This run uses the ASAP7 PDK with modified .lib files. The gates' delay, capacitance and power values were changed, so the results differ from those of the original ASAP7. The other PDK files (.lef, .gds, wire RC) are unchanged.

**config.mk**
```make
export PLATFORM = asap7
export DESIGN_NAME = ternary_stream_loader
export DESIGN_NICKNAME = d
export VERILOG_FILES = /design/src/rtl/ternary_stream_loader.sv
export SDC_FILE = /design/constraint.sdc
export NUM_CORES = 1
export LEC_CHECK = 0
export ABC_AREA = 0
export BUFFER_PORTS_ARGS = -buffer_cell BUFx2_ASAP7_75t_R
export CAP_MARGIN = 0
export CORE_ASPECT_RATIO = 1.2
export CORE_MARGIN = 1
export CORE_UTILIZATION = 40
export CORNER = TC
export CTS_CLUSTER_SIZE = 14
export DETAILED_ROUTE_END_ITERATION = 10
export PLACE_DENSITY_LB_ADDON = 0.08
export SLEW_MARGIN = 20
export SYNTH_ARGS = -nofsm -noshare
export SYNTH_HDL_FRONTEND = slang
export SYNTH_SLANG_ARGS = --single-unit
export TC_NLDM_LIB_FILES = /design/modified/asap7sc7p5t_AO_RVT_TT_nldm_211120.lib /design/modified/asap7sc7p5t_INVBUF_RVT_TT_nldm_220122.lib /design/modified/asap7sc7p5t_OA_RVT_TT_nldm_211120.lib /design/modified/asap7sc7p5t_SIMPLE_RVT_TT_nldm_211120.lib /design/modified/asap7sc7p5t_SEQ_RVT_TT_nldm_220123.lib
```
**constraint.sdc**
```tcl
# times in ps, capacitances in fF
create_clock -name clock -period 690 [get_ports clock]
set_input_delay 69 -clock clock [delete_from_list [all_inputs] [get_ports clock]]
set_output_delay 69 -clock clock [all_outputs]
set_load 1 [all_outputs]
```
**src/rtl/ternary_stream_loader.sv**
```systemverilog
// Stream-fed instruction memory loader with LOAD and VERIFY modes over a balanced-ternary address space.
// Trit encoding: 2'b00 = 0, 2'b01 = +1, 2'b10 = -1, 2'b11 = undefined.
module ternary_stream_loader #(
  parameter int WORD_TRITS = 9,
  parameter int ADDR_TRITS = 4,
  parameter int CNT_W      = 8
) (
  input  logic                    clock,
  input  logic                    reset,
  input  logic                    start,
  input  logic                    abort,
  input  logic                    verify_mode,
  input  logic [2*ADDR_TRITS-1:0] base_addr,
  input  logic [CNT_W-1:0]        word_count,
  input  logic                    in_valid,
  input  logic [2*WORD_TRITS-1:0] in_data,
  output logic                    in_ready,
  output logic [2*ADDR_TRITS-1:0] mem_addr,
  output logic [2*WORD_TRITS-1:0] mem_write_data,
  output logic                    mem_write,
  output logic                    mem_read,
  input  logic [2*WORD_TRITS-1:0] mem_read_data,
  output logic                    busy,
  output logic                    load_complete,
  output logic                    error,
  output logic [1:0]              error_code,
  output logic [CNT_W-1:0]        words_done
);

  localparam logic [1:0] T_ZERO = 2'b00;
  localparam logic [1:0] T_POS  = 2'b01;
  localparam logic [1:0] T_NEG  = 2'b10;
  localparam logic [1:0] T_BAD  = 2'b11;
  localparam logic [2*ADDR_TRITS-1:0] MAX_ADDR = {ADDR_TRITS{T_POS}};

  localparam logic [1:0] EC_OVERFLOW = 2'b01;
  localparam logic [1:0] EC_DATA     = 2'b10;
  localparam logic [1:0] EC_ABORT    = 2'b11;

  typedef enum logic [2:0] {
    IDLE, ACCEPT, WRITE, READ, COMPARE, DONE, ERROR
  } state_t;

  state_t                  r_state;
  state_t                  w_nextState;
  state_t                  w_advState;
  logic                    r_verify;
  logic [CNT_W-1:0]        r_wordCount;
  logic [CNT_W-1:0]        r_wordsDone;
  logic [2*ADDR_TRITS-1:0] r_memAddr;
  logic [2*WORD_TRITS-1:0] r_writeData;
  logic [1:0]              r_errorCode;
  logic [CNT_W-1:0]        w_newDone;
  logic                    w_lastWord;
  logic                    w_atMax;
  logic                    w_badTrit;
  logic                    w_mismatch;

  function automatic logic hasBadTrit(input logic [2*WORD_TRITS-1:0] w);
    logic bad;
    bad = 1'b0;
    for (int i = 0; i < WORD_TRITS; i++) begin
      if (w[2*i +: 2] == T_BAD) bad = 1'b1;
    end
    return bad;
  endfunction

  // Balanced-ternary +1: a +1 trit rolls over to -1 and carries into the next trit.
  function automatic logic [2*ADDR_TRITS-1:0] ternaryInc(input logic [2*ADDR_TRITS-1:0] a);
    logic [2*ADDR_TRITS-1:0] r;
    logic                    carry;
    r     = a;
    carry = 1'b1;
    for (int i = 0; i < ADDR_TRITS; i++) begin
      if (carry) begin
        case (a[2*i +: 2])
          T_ZERO:  begin r[2*i +: 2] = T_POS;  carry = 1'b0; end
          T_NEG:   begin r[2*i +: 2] = T_ZERO; carry = 1'b0; end
          default: r[2*i +: 2] = T_NEG;
        endcase
      end
    end
    return r;
  endfunction

  assign w_newDone  = r_wordsDone + {{(CNT_W-1){1'b0}}, 1'b1};
  assign w_lastWord = (w_newDone == r_wordCount);
  assign w_atMax    = (r_memAddr == MAX_ADDR);
  assign w_badTrit  = hasBadTrit(in_data);
  assign w_mismatch = (mem_read_data != r_writeData);
  assign w_advState = w_lastWord ? DONE : (w_atMax ? ERROR : ACCEPT);

  always_ff @(posedge clock or posedge reset) begin
    if (reset) r_state <= IDLE;
    else       r_state <= w_nextState;
  end

  // Strobes and in_ready are gated by abort so an aborted cycle has no side effects.
  always_comb begin
    w_nextState = r_state;
    in_ready    = 1'b0;
    mem_write   = 1'b0;
    mem_read    = 1'b0;
    busy        = 1'b0;
    case (r_state)
      IDLE, DONE, ERROR: begin
        if (start) w_nextState = (word_count == '0) ? DONE : ACCEPT;
      end
      ACCEPT: begin
        busy     = 1'b1;
        in_ready = !abort;
        if (abort)         w_nextState = ERROR;
        else if (in_valid) w_nextState = w_badTrit ? ERROR : (r_verify ? READ : WRITE);
      end
      WRITE: begin
        busy        = 1'b1;
        mem_write   = !abort;
        w_nextState = abort ? ERROR : w_advState;
      end
      READ: begin
        busy        = 1'b1;
        mem_read    = !abort;
        w_nextState = abort ? ERROR : COMPARE;
      end
      COMPARE: begin
        busy = 1'b1;
        if (abort || w_mismatch) w_nextState = ERROR;
        else                     w_nextState = w_advState;
      end
      default: w_nextState = IDLE;
    endcase
  end

  always_ff @(posedge clock or posedge reset) begin
    if (reset) begin
      r_verify    <= 1'b0;
      r_wordCount <= '0;
      r_wordsDone <= '0;
      r_memAddr   <= '0;
      r_writeData <= '0;
      r_errorCode <= '0;
    end else begin
      case (r_state)
        IDLE, DONE, ERROR: begin
          if (start) begin
            r_verify    <= verify_mode;
            r_wordCount <= word_count;
            r_memAddr   <= base_addr;
            r_wordsDone <= '0;
            r_errorCode <= '0;
          end
        end
        ACCEPT: begin
          if (abort) begin
            r_errorCode <= EC_ABORT;
          end else if (in_valid) begin
            r_writeData <= in_data;
            if (w_badTrit) r_errorCode <= EC_DATA;
          end
        end
        WRITE, COMPARE: begin
          if (abort) begin
            r_errorCode <= EC_ABORT;
          end else if (r_state == COMPARE && w_mismatch) begin
            r_errorCode <= EC_DATA;
          end else begin
            r_wordsDone <= w_newDone;
            if (!w_lastWord) begin
              if (w_atMax) r_errorCode <= EC_OVERFLOW;
              else         r_memAddr   <= ternaryInc(r_memAddr);
            end
          end
        end
        READ: begin
          if (abort) r_errorCode <= EC_ABORT;
        end
        default: ;
      endcase
    end
  end

  assign mem_addr       = r_memAddr;
  assign mem_write_data = r_writeData;
  assign words_done     = r_wordsDone;
  assign error_code     = r_errorCode;
  assign load_complete  = (r_state == DONE);
  assign error          = (r_state == ERROR);

endmodule
```
**asap7_excerpts/config.mk**
```make
# Some lines of asap7/config.mk
# A value set with ?= is a default, which the design's own settings replace.
export DONT_USE_CELLS          = *x1p*_ASAP7* *xp*_ASAP7*
export DONT_USE_CELLS          += SDF* ICG*
export PLACE_DENSITY ?= 0.60
export MIN_ROUTING_LAYER       ?= M2
export MIN_CLK_ROUTING_LAYER   ?= M4
export MAX_ROUTING_LAYER       ?= M7
```
**asap7_excerpts/tech.lef**
```lef
# Some lines of asap7/lef/asap7_tech_1x_201209.lef
LAYER M1
  TYPE ROUTING ;
  DIRECTION VERTICAL ;
  PITCH 0.036 ;
  WIDTH 0.018 ;
END M1
LAYER M2
  TYPE ROUTING ;
  DIRECTION HORIZONTAL ;
  WIDTH 0.018 ;
  PITCH 0.045 0.036 ;
END M2
LAYER M3
  TYPE ROUTING ;
  DIRECTION VERTICAL ;
  PITCH 0.036 ;
  WIDTH 0.018 ;
END M3
LAYER M4
  TYPE ROUTING ;
  DIRECTION HORIZONTAL ;
  PITCH 0.048 ;
  WIDTH 0.024 ;
END M4
LAYER M5
  TYPE ROUTING ;
  DIRECTION VERTICAL ;
  PITCH 0.048 ;
  WIDTH 0.024 ;
END M5
LAYER M6
  TYPE ROUTING ;
  DIRECTION HORIZONTAL ;
  PITCH 0.064 ;
  WIDTH 0.032 ;
END M6
LAYER M7
  TYPE ROUTING ;
  DIRECTION VERTICAL ;
  PITCH 0.064 ;
  WIDTH 0.032 ;
  TYPE ROUTING ;
  DIRECTION VERTICAL ;
END M7
# Some lines of asap7/lef/asap7sc7p5t_28_R_1x_220121a.lef
SITE asap7sc7p5t
  CLASS CORE ;
  SIZE 0.054 BY 0.270 ;
END asap7sc7p5t
```
**asap7_excerpts/setRC.tcl**
```tcl
# Some lines of asap7/setRC.tcl
# Resistance in kohm and capacitance in fF, per um of wire. Final timing uses extracted values instead.
set_layer_rc -layer M2 -resistance 4.62311E-02 -capacitance 1.84542E-01
set_layer_rc -layer M3 -resistance 3.63251E-02 -capacitance 1.53955E-01
set_layer_rc -layer M4 -resistance 2.03083E-02 -capacitance 1.89434E-01
set_layer_rc -layer M5 -resistance 1.93005E-02 -capacitance 1.71593E-01
set_layer_rc -layer M6 -resistance 1.18619E-02 -capacitance 1.76146E-01
set_layer_rc -layer M7 -resistance 1.25311E-02 -capacitance 1.47030E-01
set_wire_rc -signal -resistance 3.23151E-02 -capacitance 1.73323E-01
set_wire_rc -clock -resistance 5.13971E-02 -capacitance 1.44549E-01
```
**asap7_excerpts/modified/cells.lib**
```liberty
/* modified .lib: these are not the original PDK's values */
/* Excerpt of the modified library that the flow read. Cells: for some kinds of gate, the type with
   the most instances after synthesis of the first run. It also covers part of the worst setup path
   after layout of the first run. Delay tables are given for some arcs of that path, cut to the rows
   and columns near its slews and loads. Where several tables fit an arc's edges, the slowest sets
   its delay; tables that set no delay on this path are left out. Further tables are examples, with
   their first few index points only. Units and nominal conditions, the same in each file, are given
   once. Other cells, attributes and tables are omitted. */
/* /design/modified/asap7sc7p5t_AO_RVT_TT_nldm_211120.lib (modified) */
library (asap7sc7p5t_AO_RVT_TT_nldm_211120) {
  delay_model : table_lookup;
  capacitive_load_unit (1,ff);
  leakage_power_unit : "1pW";
  time_unit : "1ps";
  voltage_unit : "1V";
  nom_voltage : 0.7;
  lu_table_template (delay_template_7x7_x1) {
    variable_1 : input_net_transition;
    variable_2 : total_output_net_capacitance;
  }
  power_lut_template (power_template_7x7_x1) {
    variable_1 : input_transition_time;
    variable_2 : total_output_net_capacitance;
  }
  cell (AO21x1_ASAP7_75t_R) {
    area : 0.08748;
    leakage_power () {
      value : 169.866;
    }
    pin (Y) {
      direction : output;
      function : "(A1 * A2) + (B)";
      timing () {
        related_pin : "A1";
        timing_sense : positive_unate;
        timing_type : combinational;
        cell_rise (delay_template_7x7_x1) {
          index_1 ("5, 10");
          index_2 ("0.72, 1.44");
          values ( \
            "26.2525, 31.4051", \
            "27.9969, 33.147" \
          );
        }
      }
      internal_power () {
        related_pin : "B";
        when : "(!A1 * !A2)";
        rise_power (power_template_7x7_x1) {
          index_1 ("5, 10, 20");
          index_2 ("0.72, 1.44, 2.88");
          values ( \
            "0.118254, 0.122997, 0.126881", \
            "0.113387, 0.117862, 0.121888", \
            "0.108618, 0.11239, 0.11747" \
          );
        }
      }
    }
    pin (A1) {
      direction : input;
      capacitance : 0.650549;
      rise_capacitance : 0.650549;
      fall_capacitance : 0.64055;
    }
    pin (A2) {
      direction : input;
      capacitance : 0.666923;
      rise_capacitance : 0.666923;
      fall_capacitance : 0.666444;
    }
    pin (B) {
      direction : input;
      capacitance : 0.667762;
      rise_capacitance : 0.660477;
      fall_capacitance : 0.667762;
    }
  }
}
/* /design/modified/asap7sc7p5t_INVBUF_RVT_TT_nldm_220122.lib (modified) */
library (asap7sc7p5t_INVBUF_RVT_TT_nldm_211120) {
  lu_table_template (delay_template_7x7_x1) {
    variable_1 : input_net_transition;
    variable_2 : total_output_net_capacitance;
  }
  cell (BUFx2_ASAP7_75t_R) {
    area : 0.0729;
    leakage_power () {
      value : 347.886;
    }
    pin (Y) {
      direction : output;
      function : "A";
    }
    pin (A) {
      direction : input;
      capacitance : 0.438109;
      rise_capacitance : 0.438109;
      fall_capacitance : 0.438069;
    }
  }
  cell (BUFx6f_ASAP7_75t_R) {
    area : 0.1458;
    pin (Y) {
      direction : output;
      function : "A";
      timing () {
        related_pin : "A";
        timing_sense : positive_unate;
        timing_type : combinational;
        cell_rise (delay_template_7x7_x1) {
          index_1 ("40, 80, 160");
          index_2 ("5.76, 11.52");
          values ( \
            "51.1185, 59.179", \
            "64.1157, 72.3165", \
            "81.4074, 90.0257" \
          );
        }
      }
    }
    pin (A) {
      direction : input;
      capacitance : 0.986353;
      rise_capacitance : 0.985386;
      fall_capacitance : 0.986353;
    }
  }
  cell (INVx1_ASAP7_75t_R) {
    area : 0.04374;
    leakage_power () {
      value : 92.0858;
    }
    pin (Y) {
      direction : output;
      function : "!A";
    }
    pin (A) {
      direction : input;
      capacitance : 0.669522;
      rise_capacitance : 0.669522;
      fall_capacitance : 0.669219;
    }
  }
  cell (INVx5_ASAP7_75t_R) {
    area : 0.10206;
    pin (Y) {
      direction : output;
      function : "!A";
      timing () {
        related_pin : "A";
        timing_sense : negative_unate;
        timing_type : combinational;
        cell_fall (delay_template_7x7_x1) {
          index_1 ("10, 20, 40, 80");
          index_2 ("5.76, 11.52");
          values ( \
            "10.4046, 14.7535", \
            "13.6905, 18.8515", \
            "18.1633, 25.2616", \
            "23.8494, 33.663" \
          );
        }
      }
    }
    pin (A) {
      direction : input;
      capacitance : 3.14009;
      rise_capacitance : 3.13951;
      fall_capacitance : 3.14009;
    }
  }
}
/* /design/modified/asap7sc7p5t_OA_RVT_TT_nldm_211120.lib (modified) */
library (asap7sc7p5t_OA_RVT_TT_nldm_211120) {
  lu_table_template (delay_template_7x7_x1) {
    variable_1 : input_net_transition;
    variable_2 : total_output_net_capacitance;
  }
  power_lut_template (power_template_7x7_x1) {
    variable_1 : input_transition_time;
    variable_2 : total_output_net_capacitance;
  }
  cell (OA21x2_ASAP7_75t_R) {
    area : 0.10206;
    leakage_power () {
      value : 428.551;
    }
    pin (Y) {
      direction : output;
      function : "(A1 * B) + (A2 * B)";
      internal_power () {
        related_pin : "B";
        when : "(!A1 * A2)";
        rise_power (power_template_7x7_x1) {
          index_1 ("5, 10, 20");
          index_2 ("1.44, 2.88, 5.76");
          values ( \
            "0.212824, 0.223108, 0.233543", \
            "0.208287, 0.218261, 0.228962", \
            "0.203159, 0.207777, 0.219399" \
          );
        }
      }
    }
    pin (A1) {
      direction : input;
      capacitance : 0.571325;
      rise_capacitance : 0.563559;
      fall_capacitance : 0.571325;
    }
    pin (A2) {
      direction : input;
      capacitance : 0.602438;
      rise_capacitance : 0.601442;
      fall_capacitance : 0.602438;
    }
    pin (B) {
      direction : input;
      capacitance : 0.589834;
      rise_capacitance : 0.589834;
      fall_capacitance : 0.582064;
    }
  }
  cell (OA33x2_ASAP7_75t_R) {
    area : 0.1458;
    pin (Y) {
      direction : output;
      function : "(A1 * B1) + (A1 * B2) + (A1 * B3) + (A2 * B1) + (A2 * B2) + (A2 * B3) + (A3 * B1) + (A3 * B2) + (A3 * B3)";
      timing () {
        related_pin : "A2";
        timing_sense : positive_unate;
        timing_type : combinational;
        when : "(!A1 * !A3 * B1 * B2 * B3)";
        cell_fall (delay_template_7x7_x1) {
          index_1 ("10, 20, 40, 80");
          index_2 ("1.44, 2.88");
          values ( \
            "78.4286, 86.5465", \
            "83.0094, 91.1228", \
            "92.3484, 100.43", \
            "109.474, 117.803" \
          );
        }
      }
    }
    pin (A1) {
      direction : input;
      capacitance : 0.531226;
      rise_capacitance : 0.530102;
      fall_capacitance : 0.531226;
    }
    pin (A2) {
      direction : input;
      capacitance : 0.500405;
      rise_capacitance : 0.500232;
      fall_capacitance : 0.500405;
    }
    pin (A3) {
      direction : input;
      capacitance : 0.566954;
      rise_capacitance : 0.566954;
      fall_capacitance : 0.558595;
    }
    pin (B1) {
      direction : input;
      capacitance : 0.565328;
      rise_capacitance : 0.55847;
      fall_capacitance : 0.565328;
    }
    pin (B2) {
      direction : input;
      capacitance : 0.545361;
      rise_capacitance : 0.538821;
      fall_capacitance : 0.545361;
    }
    pin (B3) {
      direction : input;
      capacitance : 0.60262;
      rise_capacitance : 0.60262;
      fall_capacitance : 0.602609;
    }
  }
}
/* /design/modified/asap7sc7p5t_SIMPLE_RVT_TT_nldm_211120.lib (modified) */
library (asap7sc7p5t_SIMPLE_RVT_TT_nldm_211120) {
  lu_table_template (delay_template_7x7_x1) {
    variable_1 : input_net_transition;
    variable_2 : total_output_net_capacitance;
  }
  cell (AND3x1_ASAP7_75t_R) {
    area : 0.08748;
    leakage_power () {
      value : 250.892;
    }
    pin (Y) {
      direction : output;
      function : "(A * B * C)";
      timing () {
        related_pin : "A";
        timing_sense : positive_unate;
        timing_type : combinational;
        cell_rise (delay_template_7x7_x1) {
          index_1 ("5, 10, 20");
          index_2 ("0.72, 1.44");
          values ( \
            "31.5406, 36.9873", \
            "33.4066, 38.9213", \
            "37.5337, 42.89" \
          );
        }
      }
    }
    pin (A) {
      direction : input;
      capacitance : 0.536677;
      rise_capacitance : 0.536083;
      fall_capacitance : 0.536677;
    }
    pin (B) {
      direction : input;
      capacitance : 0.503244;
      rise_capacitance : 0.503244;
      fall_capacitance : 0.492402;
    }
    pin (C) {
      direction : input;
      capacitance : 0.502584;
      rise_capacitance : 0.502584;
      fall_capacitance : 0.490742;
    }
  }
  cell (MAJx2_ASAP7_75t_R) {
    area : 0.13122;
    leakage_power () {
      value : 249.734;
    }
    pin (Y) {
      direction : output;
      function : "(A * B) + (A * C) + (B * C)";
      timing () {
        related_pin : "A";
        timing_sense : positive_unate;
        timing_type : combinational;
        cell_rise (delay_template_7x7_x1) {
          index_1 ("5, 10, 20");
          index_2 ("1.44, 2.88, 5.76");
          values ( \
            "35.3265, 41.5951, 52.2387", \
            "37.7313, 43.9874, 54.6304", \
            "43.0044, 49.236, 59.8778" \
          );
        }
      }
    }
    pin (A) {
      direction : input;
      capacitance : 0.675308;
      rise_capacitance : 0.674897;
      fall_capacitance : 0.675308;
    }
    pin (B) {
      direction : input;
      capacitance : 1.27431;
      rise_capacitance : 1.26421;
      fall_capacitance : 1.27431;
    }
    pin (C) {
      direction : input;
      capacitance : 1.08368;
      rise_capacitance : 1.08368;
      fall_capacitance : 1.08274;
    }
  }
  cell (NAND2x1_ASAP7_75t_R) {
    area : 0.08748;
    leakage_power () {
      value : 145.977;
    }
    pin (Y) {
      direction : output;
      function : "(!A) + (!B)";
      timing () {
        related_pin : "A";
        timing_sense : negative_unate;
        timing_type : combinational;
        cell_rise (delay_template_7x7_x1) {
          index_1 ("20, 40");
          index_2 ("0.72, 1.44");
          values ( \
            "20.9484, 24.9435", \
            "28.3709, 33.676" \
          );
        }
      }
    }
    pin (A) {
      direction : input;
      capacitance : 0.821852;
      rise_capacitance : 0.821852;
      fall_capacitance : 0.791796;
    }
    pin (B) {
      direction : input;
      capacitance : 0.821975;
      rise_capacitance : 0.82074;
      fall_capacitance : 0.821975;
    }
  }
  cell (NOR2x1_ASAP7_75t_R) {
    area : 0.08748;
    leakage_power () {
      value : 211.722;
    }
    pin (Y) {
      direction : output;
      function : "(!A * !B)";
      timing () {
        related_pin : "A";
        timing_sense : negative_unate;
        timing_type : combinational;
        cell_rise (delay_template_7x7_x1) {
          index_1 ("5, 10, 20");
          index_2 ("0.72, 1.44, 2.88");
          values ( \
            "15.9534, 20.7761, 30.2768", \
            "18.538, 23.3987, 32.9488", \
            "22.6415, 28.0503, 37.6517" \
          );
        }
      }
    }
    pin (A) {
      direction : input;
      capacitance : 1.17159;
      rise_capacitance : 1.12758;
      fall_capacitance : 1.17159;
    }
    pin (B) {
      direction : input;
      capacitance : 1.1901;
      rise_capacitance : 1.1901;
      fall_capacitance : 1.18721;
    }
  }
  cell (OR3x1_ASAP7_75t_R) {
    area : 0.08748;
    leakage_power () {
      value : 123.483;
    }
    pin (Y) {
      direction : output;
      function : "(A) + (B) + (C)";
    }
    pin (A) {
      direction : input;
      capacitance : 0.703896;
      rise_capacitance : 0.703896;
      fall_capacitance : 0.7014;
    }
    pin (B) {
      direction : input;
      capacitance : 0.658144;
      rise_capacitance : 0.644674;
      fall_capacitance : 0.658144;
    }
    pin (C) {
      direction : input;
      capacitance : 0.658484;
      rise_capacitance : 0.643758;
      fall_capacitance : 0.658484;
    }
  }
  cell (OR3x2_ASAP7_75t_R) {
    area : 0.10206;
    pin (Y) {
      direction : output;
      function : "(A) + (B) + (C)";
      timing () {
        related_pin : "B";
        timing_sense : positive_unate;
        timing_type : combinational;
        cell_fall (delay_template_7x7_x1) {
          index_1 ("10, 20");
          index_2 ("1.44, 2.88");
          values ( \
            "62.6945, 70.0401", \
            "66.8947, 74.243" \
          );
        }
      }
    }
    pin (A) {
      direction : input;
      capacitance : 0.703837;
      rise_capacitance : 0.703837;
      fall_capacitance : 0.702953;
    }
    pin (B) {
      direction : input;
      capacitance : 0.655823;
      rise_capacitance : 0.642292;
      fall_capacitance : 0.655823;
    }
    pin (C) {
      direction : input;
      capacitance : 0.690759;
      rise_capacitance : 0.676985;
      fall_capacitance : 0.690759;
    }
  }
  cell (TIEHIx1_ASAP7_75t_R) {
    area : 0.04374;
    leakage_power () {
      value : 1.50815;
    }
    pin (H) {
      direction : output;
      function : "1";
    }
  }
  cell (XOR2x2_ASAP7_75t_R) {
    area : 0.16038;
    leakage_power () {
      value : 533.628;
    }
    pin (Y) {
      direction : output;
      function : "(A * !B) + (!A * B)";
      timing () {
        related_pin : "A";
        timing_sense : positive_unate;
        timing_type : combinational;
        when : "!B";
        cell_rise (delay_template_7x7_x1) {
          index_1 ("5, 10, 20");
          index_2 ("1.44, 2.88, 5.76");
          values ( \
            "40.9872, 47.9385, 59.8518", \
            "43.1336, 50.0801, 61.9933", \
            "47.1135, 54.0276, 65.8992" \
          );
        }
      }
    }
    pin (A) {
      direction : input;
      capacitance : 1.01292;
      rise_capacitance : 0.923062;
      fall_capacitance : 1.01292;
    }
    pin (B) {
      direction : input;
      capacitance : 1.06923;
      rise_capacitance : 1.06923;
      fall_capacitance : 1.06077;
    }
  }
}
/* /design/modified/asap7sc7p5t_SEQ_RVT_TT_nldm_220123.lib (modified) */
library (asap7sc7p5t_SEQ_RVT_TT_nldm_220123) {
  lu_table_template (delay_template_7x7) {
    variable_1 : input_net_transition;
    variable_2 : total_output_net_capacitance;
  }
  power_lut_template (passive_power_template_7x1) {
    variable_1 : input_transition_time;
  }
  cell (DFFASRHQNx1_ASAP7_75t_R) {
    area : 0.37908;
    leakage_power () {
      value : 467.459;
    }
    pin (QN) {
      direction : output;
      function : "IQN";
      timing () {
        related_pin : "CLK";
        timing_sense : non_unate;
        timing_type : rising_edge;
        cell_rise (delay_template_7x7) {
          index_1 ("20, 40, 80");
          index_2 ("1.44, 2.88");
          values ( \
            "115.133, 131.076", \
            "125.536, 141.499", \
            "140.314, 156.277" \
          );
        }
      }
    }
    pin (CLK) {
      direction : input;
      capacitance : 0.45827;
      rise_capacitance : 0.45827;
      fall_capacitance : 0.456485;
      internal_power () {
        when : "(!D * !RESETN * !SETN * !QN)";
        rise_power (passive_power_template_7x1) {
          index_1 ("5, 10");
          values ( \
            "0.499316, 0.493882" \
          );
        }
      }
    }
    pin (D) {
      direction : input;
      capacitance : 0.556062;
      rise_capacitance : 0.556062;
      fall_capacitance : 0.553167;
    }
    pin (RESETN) {
      direction : input;
      capacitance : 0.732392;
      rise_capacitance : 0.732392;
      fall_capacitance : 0.729951;
    }
    pin (SETN) {
      direction : input;
      capacitance : 1.06866;
      rise_capacitance : 1.06647;
      fall_capacitance : 1.06866;
    }
    ff (IQN,IQNN) {
      clear : "!SETN";
      clocked_on : "CLK";
      next_state : "!D";
      preset : "!RESETN";
    }
  }
}
```
The following results are with the modified .lib, not the original.
# Word-level counts from Yosys, hierarchy flattened
# Index checks and enable logic that the tools add are counted.
[word_totals]
register_bits = 48
in_bits = 58
elab_cells = 145
[op_classes]
muxes = 72
bitwise_logic = 1
n_eq_ne = 35
n_addsub = 1
n_reduce_logical = 26
[ops]
columns = ["operator", "count"]
rows = [
  ["two-way mux 8 bit", 8],
  ["two-way mux 1 bit", 34],
  ["one-hot mux 8 bit (2 select lines)", 2],
  ["AND reduction 7 bit", 4],
  ["two-way mux 3 bit", 9],
  ["equality test 2 bit (second input constant)", 13],
  ["two-way mux 2 bit", 13],
  ["!= test 18 bit", 1],
  ["one-hot mux 2 bit (2 select lines)", 4],
  ["one-hot mux 3 bit (5 select lines)", 1],
  ["!= test 2 bit (second input constant)", 7],
  ["equality test 3 bit (second input constant)", 3],
  ["adder 8 x 1 -> 8 bit (second input constant)", 1],
  ["equality test 8 x 7 -> 1 bit (second input constant)", 1],
  ["equality test 8 bit", 1],
  ["zero test 2 bit", 4],
  ["zero test 8 bit", 1],
  ["!= test 4 bit (second input constant)", 2],
  ["one-hot mux 2 bit (4 select lines)", 1],
  ["OR reduction 2 bit", 4],
  ["equality test 3 x 2 -> 1 bit (second input constant)", 2],
  ["!= test 3 bit (second input constant)", 2],
  ["AND reduction 6 bit", 1],
  ["!= test 2 x 1 -> 1 bit (second input constant)", 2],
  ["13 further kinds", 14],
]

# Depth between registers and ports, before layout
# Gate-level depths: netlist of the first run.
[depth]
depth_word = 26
ltp_mapped = 10

# Worst setup path after synthesis of the first run
# No wires, ideal clock.
[synth_path]
kind = "register to register"
startpoint = "reg r_state[1]"
endpoint = "reg r_memAddr[7] (netlist: mem_addr[7])"
synth_period_minus_slack_ps = 683.6
n_path_buf = 2
setup_slack_ps = 6.4
required_time_ps = 642.1
path_stages_with_launch = 10
arrival_ps = 635.7
setup_ps = 47.9
cell_sequence = "DFFASRHQNx1 > BUFx12f > XOR2x2 > OR2x2 > AO21x2 > OA211x2 > BUFx6f > OA211x2 > NAND2x1 > OA21x2"
[synth_via]
elab_chain_len = 4
[synth_rtl]
columns = ["item", "line_no", "rtl"]
rows = [
  ["start: declaration", "44", "state_t r_state;"],
  ["start signal: assignment", "95", "else r_state <= w_nextState;"],
  ["equality test 3 bit (tied with other cells)", "143", "case (r_state)"],
  ["OR reduction 3 bit (tied with other cells)", "143", ""],
  ["!= test 2 bit (no source line) / nonzero test 2 bit (equally long branches)", "--", ""],
  ["AND reduction 7 bit (no source line)", "--", ""],
  ["end signal: assignment", "148", "r_memAddr <= base_addr;"],
  ["end signal: assignment", "170", "else r_memAddr <= ternaryInc(r_memAddr);"],
  ["end: declaration", "50", "logic [2*ADDR_TRITS-1:0] r_memAddr;"],
]
# Several ways; a longest one is shown, not always the timed one.
# A chain may end at the register's enable or synchronous reset.

# Worst setup path after layout of the first run
# Same ends and word-level chain as after synthesis.

# Cells and area after synthesis of the first run, for the excerpt's cell types
[synth_cells_by_type]
columns = ["cell_type", "count", "area_um2"]
rows = [
  ["INVx1", 50, 2.187],
  ["DFFASRHQNx1", 48, 18.196],
  ["AO21x1", 46, 4.024],
  ["OA21x2", 40, 4.082],
  ["AND3x1", 24, 2.100],
  ["NAND2x1", 22, 1.925],
  ["XOR2x2", 17, 2.726],
  ["BUFx2", 12, 0.875],
  ["NOR2x1", 8, 0.700],
  ["OR3x1", 7, 0.612],
  ["BUFx6f", 4, 0.583],
  ["OR3x2", 2, 0.204],
  ["OA33x2", 1, 0.146],
  ["MAJx2", 1, 0.131],
  ["TIEHIx1", 1, 0.044],
  ["other types (24)", 80, 10.162],
  ["all cells", 363, 48.697],
]

# Slew, load and delay along the final worst setup path of the first run
# Loads are pin plus wire capacitance. Wire resistance can move a delay away from a plain table lookup.
[layout_launch]
kind = "register to register"
launch_clk_at_ps = 114.8
[layout_arcs]
columns = ["cell_type", "arc", "edge_in_out", "input_wire_delay_ps", "input_transition_ps", "output_load_fF", "arc_delay_ps", "out_arrival_ps"]
rows = [
  ["DFFASRHQNx1", "CLK -> QN", "rise -> rise", 0.0, 50.8, 2.16, 137.5, 252.3],
  ["BUFx6f", "A -> Y", "rise -> rise", 0.1, 62.2, 6.86, 59.5, 312.0],
  ["INVx5", "A -> Y", "rise -> fall", 1.0, 30.4, 6.13, 16.2, 329.2],
  ["OR3x2", "B -> Y", "fall -> fall", 0.5, 18.6, 1.10, 64.6, 394.2],
  ["OA33x2", "A2 -> Y", "fall -> fall", 0.1, 25.2, 0.55, 80.4, 474.7],
  ["OA211x2", "C -> Y", "fall -> fall", 0.0, 26.8, 4.86, 100.2, 575.0],
  ["OA211x2", "B -> Y", "fall -> fall", 0.6, 53.1, 2.20, 102.8, 678.4],
  ["NAND2x1", "A -> Y", "fall -> rise", 0.1, 34.6, 1.37, 30.8, 709.3],
  ["OA21x2", "A2 -> Y", "rise -> rise", 0.1, 49.2, 0.64, 56.7, 766.1],
]
[layout_capture]
arrival_ps = 766.2
required_time_ps = 775.2
setup_slack_ps = 9.0

The following results are with the modified .lib, not the original.
==> impl_metrics.tcl, run 1 <==
set metrics [dict create \
    critical_path_arrival_ps 766 \
    max_cap_viol_count 0 \
    report.final.setup_viol 0 \
    placed_cell_area_sq_um 59.9 \
    starting_density_of_the_core 0.408 \
    ctsHtreeMaxLevel 2 \
    netlist.top_cell.by_area "DFFASRHQNx1" \
    numCtsBuffers 5 \
    portBuffers 99 \
    vias_in_the_first_global_route 3883 \
    synth.most_common_cell "INVx1" \
    combined_global_route_utilization_of_all_metal_layers 0.0846 \
    critical_path.reg2reg.startpoint "r_state[1]" \
    die_x_microns 12.1 \
    ioPinCount 100 \
    synth.cells.most_frequent "INVx1, DFFASRHQNx1, AO21x1" \
    max-clock-path-buffers 2 \
    layout-drive-gt1-share 0.465 \
    ys_dominant_reg_cell "DFFASRHQNx1" \
    final_antenna_net_count 0 \
    synth_sequential_area_ratio 0.374 \
    detail_route.first_pass.iterations 4 \
    place_congestion 0.548 \
    fp.dieArea_sq_um 170 \
    max_clock_freq_ghz 1.47 \
    synth_top_area_frac 0.374 \
    cts_tree "built" \
    postSynth.asyncResetShare 1.00 \
    synth_cell_type_count 39 \
    drt-initial-drc-count 69 \
    cts_root_buffer "BUFx4" \
    final_cell_area_sq_um 64.5 \
    grt_pass1_wl_microns 1840 \
    rsz0062_at_grt "yes" \
    finalClockSkew_ps 6.25 \
    rows 44 \
    synth.ff_latch_count 48 \
    run_status "complete, no violations" \
    max_slew.worst_pin.slew_ps 196 \
    ys_warn_count 1 \
    fin_nets 610 \
    grt_max_degree 49 \
    worst_hold_path_type "input pin to async pin" \
    vias 3962 \
    clk_pin_slew_ps 51 \
    crit_path_cell_trace "BUFx6f -> INVx5 -> OR3x2 -> OA33x2 -> OA211x2 -> OA211x2 -> NAND2x1 -> OA21x2" \
    syn_to_final_growth_pct 32.5 \
    drt-wirelength-per-cell_microns 1.82 \
    avgSynthCellArea_sq_um 0.134 \
    die_height_microns 14.1 \
    drc 0 \
    post-dp-hpwl_microns 901 \
    r2r_setup_slack_ps 9 \
    timing.critical_path.required_ps 775 \
    netlist_area_sq_um 48.7 \
    reg2regPathDepth 8 \
    core-area_sq_um 119 \
    antenna_cells_inserted 0 \
    timing.final.crit_share 0.987 \
    crit_path_start_kind "register" \
    gr-total-overflow 0 \
    synthesis.instances 363 \
    clock_latency_ps 115 \
    drt_total_wl_microns 1170 \
    power_leakage_nw 99.2 \
    r2r-end "mem_addr[7]" \
    drt-vias-per-instance 6.18 \
    relSlewSlack 0.389 \
    power-per-cell-area_mw_per_mm2 12800 \
    crit_slowest_cell "DFFASRHQNx1" \
    clk_sink_count 48 \
    critical_path_class "register to register" \
    final-hold-violation-count 0 \
    drv_slew 0 \
    vdd_ir_drop_max_uv 4560 \
    synthTopCellsByArea "DFFASRHQNx1, OA21x2, AO21x1" \
    setup_ws_ps 9.04 \
    min_period_ps 681 \
    dp_worst_setup_slack_ps 12.0 \
    worst_setup_path_end_kind "register" \
    worstPathMaxFanout 8 \
    slowest_delay_ps 137 \
    critical_path.most_common_cell "OA211x2" \
]
-- critical path: cells and delay by family, from the launching register on --
family          cells  cell delay, ps
compound gates      4             340
flops               1             137
simple gates        2              95
buf+inv             2              76
-- flip-flops by register name, summed over array words and instances, names as in the netlist --
signal / count
mem_write_data: 18
mem_addr: 8
r_wordCount: 8
words_done: 8
r_state: 3
error_code: 2
r_verify: 1
-- worst max path at each step --
stage,start,end,slack (ps),cells past startpoint
CTS,r_state[1],mem_addr[7],4,8
finish,r_state[1],mem_addr[7],9,8
global placement,r_state[1],mem_addr[7],16,8
global route,r_state[1],mem_addr[7],-5,8
floorplan,r_state[1],mem_addr[7],6,9
detailed placement,r_state[1],mem_addr[7],12,8
-- per-stage QoR --
stage          instances  hold WS [ps]   util  total power [W]  TNS [ps]
2_1_floorplan        410          81.5      -         0.000692         0
3_3_place_gp         593           116  0.502         0.000757         0
3_5_place_dp         593           116  0.502         0.000760         0
4_1_cts              630          12.2  0.527         0.000812         0
5_1_grt              641         0.597  0.541         0.000857     -9.60
6_report             641          7.69  0.541         0.000828         0
-- final cells by class --
cell class / count / area, sq um
multi-input cells: 242 / 26.0
fillers: 684 / 54.8
clock buffers: 7 / 0.758
inverters: 51 / 2.30
flip-flops and latches: 48 / 18.2
repair buffers: 156 / 12.5
well taps: 88 / 2.57
clock inverters: 1 / 0.0875
tie cells: 48 / 2.10
-- power breakdown --
group	switching, W	leakage, nW	total (W)	internal [W]
sequential	0.0000293	13.8	0.000284	0.000255
clock	0.0000268	2.53	0.0000515	0.0000247
combinational	0.000200	82.9	0.000493	0.000293
total	0.000256	99.2	0.000828	0.000572
-- layout by cell type (no fill, tap or decap), types with 5 or more instances in the layout --
cell type / n
XNOR2x2: 10
OA21x2: 40
NOR2x1: 7
OR3x1: 7
INVx1: 49
TIEHIx1: 48
AND3x1: 24
NAND2x1: 22
OR4x1: 6
BUFx4: 6
AND4x1: 9
XOR2x2: 17
AO21x1: 46
OAI21x1: 6
OA211x2: 8
DFFASRHQNx1: 48
BUFx6f: 6
BUFx2: 128
AOI21x1: 7
AND2x2: 5
BUFx3: 21
-- cell families (layout without fill, tap and decap cells) --
kind of cell / count (synthesis) / after routing / synth area share
and+or+nand+nor: 92 / 92 / 0.179
DFF: 48 / 48 / 0.374
AOI/OAI and AO/OA: 121 / 121 / 0.258
buffers and inverters: 72 / 215 / 0.0928
xor gates and xnor gates: 28 / 28 / 0.0925
adders and majority gates: 1 / 1 / 0.00269
other: 1 / 48 / 0.000898
-- what timing repair did --
item                                   in CTS  in global routing
pin swaps                                   0                  5
setup endpoints to repair                   1                  2
resized for setup                           1                  1
endpoints found under the hold margin      75                 10
hold buffers                               28                  1
setup buffers                               1                  6
-- layer usage --
metal | track usage | vias up | wire (microns)
M7 | 0 | - | 0
M6 | 0 | 0 | 0
M5 | 0.0285 | 0 | 58
M4 | 0.0371 | 55 | 118
M3 | 0.182 | 224 | 585
M2 | 0.164 | 2119 | 406
M1 | - | 1564 | -
(Power assumes the default switching activity.)
==> inputs of run 2 (changes only) <==
--- a/config.mk
+++ b/config.mk
@@ -15,6 +15,7 @@
 export CTS_CLUSTER_SIZE = 14
 export DETAILED_ROUTE_END_ITERATION = 10
 export PLACE_DENSITY_LB_ADDON = 0.08
+export SETUP_SLACK_MARGIN = 50.0
 export SLEW_MARGIN = 20
 export SYNTH_ARGS = -nofsm -noshare
 export SYNTH_HDL_FRONTEND = slang
The following results are with the modified .lib, not the original.
==> impl_metrics.tcl, run 2 (synthesis results as in run 1) <==
set metrics [dict create \
    critical_path_class "register to register" \
    starting_density_of_the_core 0.408 \
    detail_route.first_pass.iterations 3 \
    antenna_cells_inserted 0 \
    grt_max_degree 49 \
    vdd_ir_drop_max_uv 5300 \
    slowest_delay_ps 161 \
    combined_global_route_utilization_of_all_metal_layers 0.0862 \
    run_status "complete, no violations" \
    rsz0062_at_grt "yes" \
    max_slew.worst_pin.slew_ps 186 \
    place_congestion 0.560 \
    power_leakage_nw 109 \
    drv_slew 0 \
    setup.worst_path.start "r_state[1]" \
    crit_slowest_cell "DFFASRHQNx1" \
    final_antenna_net_count 0 \
    die_x_microns 12.1 \
    clk_pin_slew_ps 50 \
    critical_path.n_buffers_inverters 2 \
    ioPinCount 100 \
    rows 44 \
    drt_total_wl_microns 1200 \
    number_of_flip_flops_under_the_largest_register_name 18 \
    layout-drive-gt1-share 0.483 \
    hold_start "base_addr[5]" \
    sequential_cell_area_sq_um 18.2 \
    min_period_ps 656 \
    path_delay_family "compound AO/OA/AOI/OAI gates" \
    portBuffers 99 \
    grt_pass1_wl_microns 1900 \
    placed_cells 594 \
    mostFrequentLayoutCells "BUFx2, INVx1, DFFASRHQNx1, TIEHIx1, AO21x1" \
    gr-total-overflow 0 \
    vias_in_the_first_global_route 4031 \
    fin_setup_tns_ps 0 \
    timing.final.crit_share 0.951 \
    max-clock-path-buffers 2 \
    report.final.setup_viol 0 \
    leading_cell_type_in_the_layout_fill_and_taps_excluded "BUFx2" \
    worst_setup_path_end_kind "register" \
    finalNonFillerCells 660 \
    crit_path_start_kind "register" \
    final-hold-violation-count 0 \
    timing.critical_path.required_ps 774 \
    max_clock_freq_ghz 1.52 \
    power-per-cell-area_mw_per_mm2 12800 \
    drt-vias-per-instance 6.24 \
    relSlewSlack 0.420 \
    drt-initial-drc-count 81 \
    critical_path_arrival_ps 741 \
    post-dp-hpwl_microns 904 \
    vias 4117 \
    crit_path_cell_trace "BUFx3 -> BUFx6f -> OA33x2 -> OA211x2 -> OA211x2 -> NAND2x1 -> OA21x2" \
    fp.dieArea_sq_um 170 \
    fin_nets 630 \
    max_cap_viol_count 0 \
    worst_hold_path_type "input pin to register" \
    finalClockSkew_ps 7.55 \
    clk_sink_count 48 \
    core-area_sq_um 119 \
    syn_to_final_growth_pct 36.7 \
    critical_path.reg2reg.startpoint "r_state[1]" \
    die_height_microns 14.1 \
    numCtsBuffers 5 \
    cts_root_buffer "BUFx4" \
    fillerInstances 696 \
    drc 0 \
    worstPathMaxFanout 6 \
    clock_latency_ps 116 \
    cts_tree "built" \
    drt-wirelength-per-cell_microns 1.81 \
    multi_input_comb_area_sq_um 26.2 \
    critical_path.most_common_cell "OA211x2" \
    ctsHtreeMaxLevel 2 \
]
-- run 2: cell types whose count changed in the layout (fill, tap and decap cells not counted), sizes merged --
cell	previous run	this run
BUF	163	181
AOI22	4	5
-- run 2: path summary, 6_finish.rpt --
path | to | slack [ps] | cells after the start
max in group asynchronous | mem_addr[3] | 541 | 6
worst min-delay path | mem_addr[5] | 20 | 3
worst max-delay path | mem_addr[7] | 34 | 7
worst max register to register | mem_addr[7] | 34 | 7
min in group asynchronous | r_wordCount[4] | 42 | 5
worst min register to register | mem_addr[2] | 119 | 1
-- run 2: per-stage QoR --
stage          power [W]  hold WS [ps]  utilization  cell area, sq um  worst slack [ps]
2_1_floorplan   0.000692          81.5            -              50.8              15.8
3_3_place_gp    0.000760           115        0.502              59.9              14.8
3_5_place_dp    0.000763           116        0.502              59.9              2.81
4_1_cts         0.000840          11.9        0.540              64.4              31.4
5_1_grt         0.000880          15.1        0.558              66.6              14.7
6_report        0.000852          19.6        0.558              66.6              33.5
-- run 2: area by class of cell --
cell class,instances,area share
inverters,51,0.0344
multi-input cells,243,0.394
flip-flops and latches,48,0.273
well taps,88,0.0386
tie cells,48,0.0315
repair buffers,175,0.217
clock buffers,6,0.00986
clock inverters,1,0.00131
-- run 2: power by group --
group	leakage (nW)	total [W]	switching, W	internal, W
clock	2.23	0.0000482	0.0000266	0.0000216
sequential	13.8	0.000286	0.0000313	0.000255
combinational	92.5	0.000518	0.000205	0.000313
total	109	0.000852	0.000263	0.000589
-- run 2: routing by layer --
metal	track usage	wire length, microns	vias to the layer above
M1	-	-	1606
M2	0.173	431	2238
M3	0.188	607	228
M4	0.0304	105	45
M5	0.0263	52	0
M6	0	0	0
M7	0	0	-
-- run 2: worst min-delay path, cell delays in order --
cell    delay [ps]
BUFx2           29
AO21x1          33
OA21x2          44
-- run 2: timing repair --
action	4_1_cts	5_1_grt
pin swaps	12	7
endpoints found under the hold margin	75	5
gates resized for setup	11	1
setup buffers	13	11
hold buffers	28	2
gates cloned	1	0
endpoints found under the setup margin	17	21
==> inputs of run 3 (changes only) <==
--- a/config.mk
+++ b/config.mk
@@ -8,10 +8,10 @@
 export ABC_AREA = 0
 export BUFFER_PORTS_ARGS = -buffer_cell BUFx2_ASAP7_75t_R
 export CAP_MARGIN = 0
-export CORE_ASPECT_RATIO = 1.2
 export CORE_MARGIN = 1
 export CORE_UTILIZATION = 40
 export CORNER = TC
+export CTS_CLUSTER_DIAMETER = 25
 export CTS_CLUSTER_SIZE = 14
 export DETAILED_ROUTE_END_ITERATION = 10
 export PLACE_DENSITY_LB_ADDON = 0.08
==> constraint.sdc (replaced) <==
# times in ps, capacitances in fF
create_clock -name clock -period 710 [get_ports clock]
set_input_delay 71 -clock clock [delete_from_list [all_inputs] [get_ports clock]]
set_output_delay 71 -clock clock [all_outputs]
set_load 1 [all_outputs]
The following results are with the modified .lib, not the original.
==> impl_metrics.tcl, run 3 (synthesis results as in run 1) <==
set metrics [dict create \
    run_status "complete, no violations" \
    critical_path_arrival_ps 749 \
    starting_density_of_the_core 0.411 \
    combined_global_route_utilization_of_all_metal_layers 0.0863 \
    syn_to_final_growth_pct 33.5 \
    min_period_ps 663 \
    mostFrequentLayoutCells "BUFx2, INVx1, DFFASRHQNx1, TIEHIx1, AO21x1" \
    critical_path.reg2reg.startpoint "r_state[1]" \
    power-per-cell-area_mw_per_mm2 12600 \
    drt_total_wl_microns 1190 \
    clock_latency_ps 117 \
    max_clock_freq_ghz 1.51 \
    fin_nets 619 \
    finalClockSkew_ps 7.55 \
    number_of_flip_flops_under_the_largest_register_name 18 \
    die_height_microns 13.0 \
    place_congestion 0.562 \
    clk_pin_slew_ps 54 \
    global_route.usage.m4 0.0410 \
    setup.worst_path.start "r_state[1]" \
    path_delay_family "compound AO/OA/AOI/OAI gates" \
    critical_path_class "register to register" \
    worst_hold_path_type "input pin to async pin" \
    grt_pass1_wl_microns 1880 \
    vdd_ir_drop_max_uv 5830 \
    m3_usage 0.176 \
    drc 0 \
    vias_in_the_first_global_route 3991 \
    drt-initial-drc-count 36 \
    drt-vias-per-instance 6.35 \
    rows 40 \
    drv_slew 0 \
    grt_busiest_layer "M2" \
    fin_setup_tns_ps 0 \
    fp.dieArea_sq_um 170 \
    crit_path_cell_trace "INVx4 -> OR3x2 -> OA33x2 -> OA211x2 -> OA211x2 -> NAND2x1 -> OA21x2" \
    worst_setup_path_end_kind "register" \
    critical_path.most_common_cell "OA211x2" \
    gr-total-overflow 0 \
    critical_path.n_buffers_inverters 1 \
    vias 4077 \
    die_x_microns 13.0 \
    max_cap_viol_count 0 \
    grtUsagem2 0.182 \
    detail_route.first_pass.iterations 4 \
    utilization_of_the_core_after_routing 0.549 \
    fillerInstances 693 \
    dp_worst_setup_slack_ps 14.8 \
    cts_root_buffer "BUFx4" \
    leading_cell_type_in_the_layout_fill_and_taps_excluded "BUFx2" \
    antenna_cells_inserted 0 \
    clk_sink_count 48 \
    numCtsBuffers 5 \
    ctsHtreeMaxLevel 2 \
    crit_slowest_cell "DFFASRHQNx1" \
    relSlewSlack 0.389 \
    reg2regPathDepth 7 \
    setup_ws_ps 47.1 \
    timing.final.crit_share 0.934 \
    drt-wirelength-per-cell_microns 1.85 \
    layout-drive-gt1-share 0.473 \
    report.final.setup_viol 0 \
    crit_path_start_kind "register" \
    cts_tree "built" \
    timing.critical_path.required_ps 796 \
    final_antenna_net_count 0 \
    grt_max_degree 49 \
    final-hold-violation-count 0 \
    max-clock-path-buffers 2 \
    power_leakage_nw 102 \
    ioPinCount 100 \
    r2r_setup_slack_ps 47 \
    rsz0062_at_grt "yes" \
    cp.depth 7 \
    post-dp-hpwl_microns 909 \
    max_slew.worst_pin.slew_ps 196 \
    portBuffers 99 \
    worstPathMaxFanout 8 \
    core-area_sq_um 118 \
    slowest_delay_ps 159 \
]
run 3: cell count changes in the layout (fill, tap and decap cells not counted), moves of 2 or more:
cell	before	now
BUFx3	34	27
BUFx6f	10	5
BUFx4f	1	3
BUFx12f	0	2
BUFx16f	2	0
run 3: layout make-up:
cell class / count / area [sq um] / area share
Multi-Input combinational cell: 243 / 26.1 / 0.402
Sequential cell: 48 / 18.2 / 0.280
Timing Repair Buffer: 164 / 13.2 / 0.202
Tap cell: 80 / 2.33 / 0.0359
Inverter: 51 / 2.29 / 0.0352
Tie cell: 48 / 2.10 / 0.0323
Clock buffer: 6 / 0.656 / 0.0101
Clock inverter: 2 / 0.160 / 0.00247
run 3: what timing repair did:
item                                    4_1_cts  5_1_grt
resized for setup                             1        6
hold buffers                                 28        1
gates cloned                                  1        0
endpoints found under the setup margin        8       14
setup buffers                                12        6
pin swaps                                    10        7
endpoints found under the hold margin        75       15
run 3: worst paths after layout:
kind	end
worst min register to register	r_wordCount[0]
max in group asynchronous	mem_addr[5]
worst max-delay path	mem_addr[6]
worst min-delay path	mem_write_data[5]
worst max register to register	mem_addr[6]
min in group clock	mem_addr[5]
run 3: worst reg2reg max path, stage by stage (launching register included):
cell and delay (ps):
DFFASRHQNx1 159, INVx4 30, OR3x2 80, OA33x2 86, OA211x2 94, OA211x2 102
NAND2x1 27, OA21x2 57
run 3: routing by layer:
metal / wire, microns / part of all wire
M7: 0 / 0
M6: 0 / 0
M5: 41 / 0.034
M4: 139 / 0.12
M3: 576 / 0.48
M2: 433 / 0.36
run 3: stage by stage:
stage	total power, W	hold WS [ps]	instances	instance area, sq um
after floorplan	0.000672	83.5	410	50.8
after global placement	0.000731	117	582	59.3
after detailed placement	0.000734	116	582	59.3
after CTS	0.000812	9.97	631	63.5
after global routing	0.000847	5.43	642	65.0
final	0.000821	9.69	642	65.0
run 3: where the power goes:
group,internal [W],switching [W]
Combinational,0.000296,0.000197
Clock,0.0000220,0.0000275
Sequential,0.000248,0.0000306
